<file path="config.mk">
export PLATFORM = asap7
export DESIGN_NAME = pipeline_regfile
export DESIGN_NICKNAME = d
export VERILOG_FILES = /design/src/rtl/pipeline_regfile.sv
export SDC_FILE = /design/constraint.sdc
export NUM_CORES = 2
export LEC_CHECK = 0
export CORE_ASPECT_RATIO = 0.7
export CORE_UTILIZATION = 66
export CORNER = BC
export DETAILED_ROUTE_END_ITERATION = 16
export DONT_BUFFER_PORTS = 1
export PLACE_DENSITY = 0.85
export SYNTH_ARGS = -nofsm -noshare
export SYNTH_HDL_FRONTEND = slang
export SYNTH_SLANG_ARGS = --single-unit
</file>
<file path="constraint.sdc">
# times in ps, capacitances in fF
create_clock -name clock -period 6680 [get_ports clock]
set_clock_uncertainty 10 [all_clocks]
set_input_delay 1002 -clock clock [delete_from_list [all_inputs] [get_ports clock]]
set_output_delay 1002 -clock clock [all_outputs]
set_load 0.5 [all_outputs]
</file>
<file path="src/rtl/pipeline_regfile.sv">
// pipeline_regfile -- architectural register file with an issue/writeback
// scoreboard and a stack-pointer based end-of-program detector.
//
// Optional feature macro: REGFILE_BYPASS_EN
//   defined   -> a read that hits the same-cycle writeback returns data_rd
//   undefined -> reads return stored values only
//
// Ports:
//   clock, reset             rising-edge clock, async active-high reset
//   addr_rs1/addr_rs2        read addresses
//   data_rs1/data_rs2        combinational read data
//   rs1_busy/rs2_busy        stored busy bit of the addressed register
//   write_enable/addr_rd/data_rd   writeback port
//   issue_valid/issue_rd     marks issue_rd busy on the next edge
//   pending_count            population count of busy bits (registered)
//   halt                     sticky end-of-program flag

// One architectural register plus its scoreboard bit.
module regfile_entry #(
    parameter int              XLEN    = 32,
    parameter logic [XLEN-1:0] RST_VAL = '0
) (
    input  logic            clock,
    input  logic            reset,
    input  logic            wr_en,
    input  logic [XLEN-1:0] wr_data,
    input  logic            set_busy,
    input  logic            clr_busy,
    output logic [XLEN-1:0] value,
    output logic            busy,
    output logic            busy_next
);
    // Issue takes priority over writeback so a same-cycle reissue keeps
    // the register reserved for the younger instruction.
    assign busy_next = set_busy | (busy & ~clr_busy);

    always_ff @(posedge clock or posedge reset) begin
        if (reset) begin
            value <= RST_VAL;
            busy  <= 1'b0;
        end else begin
            if (wr_en)
                value <= wr_data;
            busy <= busy_next;
        end
    end
endmodule

module pipeline_regfile #(
    parameter int                XLEN    = 32,
    parameter int                NREGS   = 32,
    parameter int                SP_IDX  = 2,
    parameter logic [XLEN-1:0]   SP_INIT = 32'h0100_0000,
    parameter int                AW      = $clog2(NREGS)
) (
    input  logic            clock,
    input  logic            reset,
    input  logic [AW-1:0]   addr_rs1,
    input  logic [AW-1:0]   addr_rs2,
    output logic [XLEN-1:0] data_rs1,
    output logic [XLEN-1:0] data_rs2,
    output logic            rs1_busy,
    output logic            rs2_busy,
    input  logic            write_enable,
    input  logic [AW-1:0]   addr_rd,
    input  logic [XLEN-1:0] data_rd,
    input  logic            issue_valid,
    input  logic [AW-1:0]   issue_rd,
    output logic [AW:0]     pending_count,
    output logic            halt
);
    logic [NREGS-1:0][XLEN-1:0] regs;
    logic [NREGS-1:0]           busy;
    logic [NREGS-1:0]           busy_nxt;

    // Register storage: x0 is hard-wired, every other index gets an entry.
    genvar i;
    generate
        for (i = 0; i < NREGS; i++) begin : g_reg
            if (i == 0) begin : g_zero
                assign regs[i]     = '0;
                assign busy[i]     = 1'b0;
                assign busy_nxt[i] = 1'b0;
            end else begin : g_ent
                logic wr_hit;
                logic is_hit;
                assign wr_hit = write_enable && (addr_rd == AW'(i));
                assign is_hit = issue_valid  && (issue_rd == AW'(i));
                regfile_entry #(
                    .XLEN    (XLEN),
                    .RST_VAL ((i == SP_IDX) ? SP_INIT : {XLEN{1'b0}})
                ) u_ent (
                    .clock     (clock),
                    .reset     (reset),
                    .wr_en     (wr_hit),
                    .wr_data   (data_rd),
                    .set_busy  (is_hit),
                    .clr_busy  (wr_hit),
                    .value     (regs[i]),
                    .busy      (busy[i]),
                    .busy_next (busy_nxt[i])
                );
            end
        end
    endgenerate

    // pending_count is registered from the next-state busy vector so it
    // always matches busy[] on the same edge.
    logic [AW:0] cnt_nxt;
    always_comb begin
        cnt_nxt = '0;
        for (int k = 0; k < NREGS; k++)
            cnt_nxt = cnt_nxt + {{AW{1'b0}}, busy_nxt[k]};
    end

    always_ff @(posedge clock or posedge reset) begin
        if (reset)
            pending_count <= '0;
        else
            pending_count <= cnt_nxt;
    end

    // Read ports
    logic wb_live;
    assign wb_live = write_enable && (addr_rd != '0);

    always_comb begin
        data_rs1 = regs[addr_rs1];
        data_rs2 = regs[addr_rs2];
`ifdef REGFILE_BYPASS_EN
        if (wb_live && (addr_rd == addr_rs1))
            data_rs1 = data_rd;
        if (wb_live && (addr_rd == addr_rs2))
            data_rs2 = data_rd;
`endif
    end

    assign rs1_busy = busy[addr_rs1];
    assign rs2_busy = busy[addr_rs2];

    // Halt detector: the first SP write (the prologue's adjust) arms it,
    // a later write restoring SP to its reset value marks program end.
    typedef enum logic [1:0] {
        S_IDLE,
        S_ARMED,
        S_HALTED
    } state_t;

    state_t state;
    logic   sp_wr;
    logic   sp_restore;

    assign sp_wr      = wb_live && (addr_rd == AW'(SP_IDX));
    assign sp_restore = sp_wr && (data_rd == SP_INIT);

    always_ff @(posedge clock or posedge reset) begin
        if (reset) begin
            state <= S_IDLE;
            halt  <= 1'b0;
        end else begin
            case (state)
                S_IDLE: begin
                    if (sp_wr)
                        state <= S_ARMED;
                    halt <= 1'b0;
                end
                S_ARMED: begin
                    if (sp_restore) begin
                        state <= S_HALTED;
                        halt  <= 1'b1;
                    end else begin
                        halt  <= 1'b0;
                    end
                end
                S_HALTED: begin
                    state <= S_HALTED;
                    halt  <= 1'b1;
                end
                default: begin
                    state <= S_IDLE;
                    halt  <= 1'b0;
                end
            endcase
        end
    end

    // Unused by the datapath when the bypass is compiled out.
    logic unused_wb;
    assign unused_wb = wb_live;
endmodule

</file>
# After elaboration in Yosys (flattened, before gate mapping)
# Index checks and enable logic that the tools add are counted.
dict set report op_classes {
  div_mod_pow 0
  reduce_logical 68
  n_mux 13
  shifts 0
  magnitude_cmp 2
  n_eq_ne 67
  bitwise_logic 93
  n_mul 0
  addsub 30
}
# cell count
set op_table {}
lappend op_table {{$bmux 32 s5} 2}
lappend op_table {{$eq 5x5->1 const B} 32}
lappend op_table {{$add 6x1->6} 25}
lappend op_table {{$eq 5x4->1 const B} 16}
lappend op_table {{$logic_and 1x1->1} 65}
lappend op_table {{$mux 32} 2}
lappend op_table {{$eq 5x3->1 const B} 8}
lappend op_table {{$eq 32x25->1 const B} 1}
lappend op_table {{$and 1x1->1} 31}
lappend op_table {{$not 1->1} 31}
lappend op_table {{$or 1x1->1} 31}
lappend op_table {{$eq 5x2->1 const B} 4}
lappend op_table {{$lt 5x6->1 const B} 2}
lappend op_table {{$bmux 1 s5} 2}
lappend op_table {{$eq 5x1->1 const B} 2}
lappend op_table {{$add 5x1->6} 1}
lappend op_table {{$pmux 2 s3} 1}
lappend op_table {{$add 4x1->5} 1}
lappend op_table {{$reduce_bool 5->1} 1}
lappend op_table {{$add 3x1->4} 1}
lappend op_table {{$mux 2} 2}
lappend op_table {{$ne 2x2->1 const B} 2}
lappend op_table {{$add 2x1->3} 1}
lappend op_table {{$mux 1} 3}
lappend op_table {{other kinds (6)} 6}
dict set report totals {
  mem_count 0
  ram_bits 0
  output_inout_bits 73
  ff_bits 1032
  rom_bits 0
  inputBits 56
  wordCells 338
  latchBits 0
}

# Longest topological paths before layout
dict set report depth {
  ltp_word 35
  depth_mapped 26
}

# Cells and area by module
# A second synthesis with hierarchy kept.
dict set report unflattened {
  cells_unflattened 8978
  area_unflattened_um2 1075.202
}
# mod area_per_inst_um2 cells_each n_inst seq_area_each_um2
set by_module_without_submodules {}
lappend by_module_without_submodules {regfile_entry 22.949 173 31 12.510}
lappend by_module_without_submodules {pipeline_regfile 363.786 3615 1 3.033}

# Least setup slack after synthesis
# No wires, ideal clock.
dict set report synth_timing {
  path_kind {input-to-output}
  startpoint {in addr_rs1[1]}
  endpoint {out data_rs1[24]}
  stages 8
  arrival_time_ps 1151.4
  setup_slack_ps 4516.6
  path_buffers 3
  path_cell_list {BUFx3 -> INVx2 -> AND2x2 -> BUFx3 -> BUFx2 -> OA211x2 -> OR4x1 -> AO31x2}
}
dict set report synth_between {
  elab_chain_len 2
}
# item line_no
set synth_lines {}
lappend synth_lines {{start: declaration} 58} ;# input logic [AW-1:0] addr_rs1,
lappend synth_lines {{$bmux 32 s5} 128} ;# data_rs1 = regs[addr_rs1];
lappend synth_lines {{$mux 32 (implied by the code)} 128}
lappend synth_lines {{end: declaration} 60} ;# output logic [XLEN-1:0] data_rs1,
# Every way passes these cells. The select of a mux whose other input is x is not followed.

# Final worst setup path
dict set report layout_timing {
  startpoint {in addr_rs1[0]}
  endpoint {out data_rs1[28]}
}
# The elaborated chain is that of the path after synthesis.

==> flow_summary.json <==
{
  "die_area_um2": 1640,
  "share_of_the_yosys_chip_area_belonging_to_registers_pct": 40.1,
  "worst_path_largest_cell_delay_ps": 89,
  "groute.layer.m3.usage_pct": 38.6,
  "status": "complete, but fails checks",
  "timing.critical_path.arrival_ps": 1547,
  "period_share_pct": 38.3,
  "r2r_slack_ps": 6030,
  "layout-area-overhead-vs-synth_pct": 3.66,
  "synth.largest_area_cell": "DFFASRHQNx1_ASAP7_75t_R",
  "grt_max_degree": 231,
  "finalWeightedCongestion": 0.614,
  "estimated_wirelength_of_the_detail_placed_design_mm": 15.1,
  "antenna_left": 0,
  "p_leak_nw": 505,
  "post_synth.cell_area_avg_um2": 0.134,
  "ioPinCount": 129,
  "combPwrFrac_pct": 41.2,
  "clock-root-buffer": "BUFx16f_ASAP7_75t_R",
  "totalPowerFinal_mw": 0.889,
  "clk_transition_reported_paths_ps": 13,
  "die_height_um": 34.2,
  "post_synth_num_cell_types": 34,
  "timing.hold.worst.class": "flip-flop to flip-flop",
  "power_switching_mw": 0.294,
  "start_kind": "input port",
  "synth_top_cells_by_area": "DFFASRHQNx1_ASAP7_75t_R (40%), OA21x2_ASAP7_75t_R (13%), NAND2x1_ASAP7_75t_R (11%)",
  "grt_pass1_vias": 64500,
  "number_of_storage_elements_in_the_synthesis_netlist": 1031,
  "finish.net_count": 7746,
  "ctsHtreeMaxLevel": 2,
  "power_report.internal_total_mw": 0.595,
  "fin_tns_setup_ps": 0,
  "maxSlewHeadroom_pct": -49.3,
  "leading_cell_types_in_the_layout_fill_and_taps_excluded": "OA21x2_ASAP7_75t_R (1260), NAND2x1_ASAP7_75t_R (1224), DFFASRHQNx1_ASAP7_75t_R (1031), TIEHIx1_ASAP7_75t_R (1031), AO21x1_ASAP7_75t_R (779)",
  "top_usage_layer": "M2",
  "cts_repair_resize_count": 0,
  "crit_path_cell_trace": "BUFx24 > BUFx6f > BUFx3 > BUFx6f > OA211x2 > OA21x2 > OR4x1 > AO31x2",
  "row_count": 118,
  "groute.usage.overall_pct": 20.1,
  "drt_first_pass_iters": 6,
  "cts_post_setup_buffers_inserted": 0,
  "drive_gt1_share_pct": 30.6,
  "detail_route.iter0.violations": 3123,
  "detail_route.wl_per_cell_um": 3.57,
  "gr-usage-m4_pct": 9.30,
  "async_reset_ff_share_pct": 100,
  "final_common_cell": "OA21x2_ASAP7_75t_R",
  "clockPowerShare_pct": 22.4,
  "num_antenna_cells": 0,
  "cts.sink_count": 1031,
  "placement.io_buffers": 0,
  "clk-insertion-delay-late_ps": 76,
  "netSwitchingFraction_pct": 33.1,
  "drc_errors": 0,
  "number_of_violations_of_the_max_capacitance_limit": 0,
  "min_period_ps": 2559,
  "timing.final.setup_violations": 0,
  "grt_first_pass_wirelength_mm": 40.5,
  "dr_total_vias": 77600,
  "synth_warnings": 1,
  "timing_worst_setup_path_type": "input port to output port",
  "clock_tree.buffer_depth": 3,
  "seqPwrFrac_pct": 36.3,
  "fillerInstances": 6999,
  "critPathRequiredTime_ps": 5668,
  "area_share_of_the_largest_cell_type_after_synthesis_pct": 40.1,
  "initial_core_util_pct": 66.7,
  "critical_path.slowest_cell": "OA211x2_ASAP7_75t_R",
  "floorplan.die.width_um": 47.9,
  "core_area_um2": 1460,
  "final-max-slew-violation-count": 278,
  "report.final.hold_viol_count": 0,
  "gr-usage-m2_pct": 47.6,
  "critical_path.max_fanout": 161,
  "ir_drop_mv": 0.987,
  "failed_checks": "slew limit",
  "postRouteWirelength_mm": 28.6,
  "cellPowerDensity_nw_per_um2": 880,
  "tritoncts_buffer_count": 50,
  "total_of_hold_buffers_inserted_after_clock_tree_synthesis": 0,
  "critical_path.endpoint_type": "output port",
  "mappedNetlistArea_um2": 975,
  "rsz0062_at_grt": "false",
  "synth_flop_cell": "DFFASRHQNx1_ASAP7_75t_R",
  "gr-total-overflow": 0,
  "clock_tree_from_tritoncts": "built",
  "route.detailed.vias_per_inst": 9.70,
  "cpMostUsedCell": "BUFx6f_ASAP7_75t_R",
  "upper_clock_frequency_limit_ghz": 0.391,
  "tightest_slew_ps": 478,
  "syn-instance-count": 7273
}
-- cells by family after synthesis --
kind of cell / after synthesis / synth area share (%)
other cells: 2 / 0.00897
fa+ha+maj: 26 / 0.522
xor+xnor: 6 / 0.0987
compound gates: 3062 / 34.4
flops: 1031 / 40.1
simple gates: 1750 / 16.0
buf+inv: 1396 / 8.90
-- metal layers --
layer,wire length (um),vias to the layer above,share of wire (%)
M7,13,-,0.045
M6,72,6,0.25
M5,983,72,3.4
M4,7020,897,25
M3,13000,10400,45
M2,7520,41400,26
M1,-,24900,-
-- power groups by stage --
| stage | combinational [mW] | clock (mW) | sequential [mW] |
|---|---|---|---|
| detailed placement | 0.357 | 0 | 0.327 |
| floorplan | 0.333 | 0 | 0.348 |
| global route | 0.376 | 0.204 | 0.325 |
| CTS | 0.358 | 0.197 | 0.323 |
| global placement | 0.350 | 0 | 0.327 |
| finish | 0.367 | 0.200 | 0.323 |
-- layout make-up --
type / count / area (um^2) / area share, %
sequential: 1031 / 391 / 38.7
timing repair buffer: 94 / 13.6 / 1.35
tap: 296 / 8.63 / 0.854
clock buffer: 72 / 25.3 / 2.50
clock inverter: 18 / 1.47 / 0.146
tie: 1032 / 45.1 / 4.47
inverter: 614 / 27.0 / 2.68
multi-input combinational: 4844 / 498 / 49.3
-- final timing paths --
kind	start	to	cells after the start
setup / recovery	addr_rs1[0]	data_rs1[28]	8
hold / removal	state[1]	halt	1
setup reg to reg	g_reg[3].g_ent.u_ent.busy	pending_count[3]	21
hold reg to reg	state[1]	halt	1
max in group asynchronous	reset	g_reg[7].g_ent.u_ent.value[27]	7
min in group asynchronous	reset	g_reg[31].g_ent.u_ent.value[2]	1
-- critical path: cells and delay by family --
kind / cells / cell delay [ps]
AO/OA/AOI/OAI: 3 / 126
buffers and inverters: 4 / 182
AND/OR/NAND/NOR: 1 / 30
-- synthesized netlist by cell type (7+ instances only) --
master	number
OA21x2_ASAP7_75t_R	1260
NAND2x1_ASAP7_75t_R	1239
DFFASRHQNx1_ASAP7_75t_R	1031
AO21x1_ASAP7_75t_R	779
OA211x2_ASAP7_75t_R	728
BUFx2_ASAP7_75t_R	662
INVx1_ASAP7_75t_R	611
NOR2x1_ASAP7_75t_R	270
OR4x1_ASAP7_75t_R	138
AO221x1_ASAP7_75t_R	133
BUFx3_ASAP7_75t_R	97
AND3x1_ASAP7_75t_R	68
AO31x2_ASAP7_75t_R	66
OA221x2_ASAP7_75t_R	66
AO32x1_ASAP7_75t_R	28
FAx1_ASAP7_75t_R	23
BUFx4f_ASAP7_75t_R	12
BUFx6f_ASAP7_75t_R	10
OR3x1_ASAP7_75t_R	10
AND2x2_ASAP7_75t_R	9
AND4x1_ASAP7_75t_R	7
-- stage by stage --
step | cell area (um^2) | std cells | utilization (%) | hold WS (ps) | worst slack [ps]
global placement | 981 | 7905 | 67.1 | 34.4 | 4247
detailed placement | 981 | 7905 | 67.1 | 35.1 | 4242
CTS | 1010 | 7995 | 68.9 | 31.6 | 4233
global route | 1010 | 8001 | 69.1 | 34.4 | 4127
floorplan | 1020 | 8303 | - | 33.1 | 3019
finish | 1010 | 8001 | 69.1 | 32.6 | 4121
-- flip-flops by register name, summed over array words and instances (netlist names) --
name                 cells
halt                     1
g.g_ent.u_ent.value    992
state                    2
pending_count            5
g.g_ent.u_ent.busy      31
No activity file was read; power rests on OpenSTA's default activity.
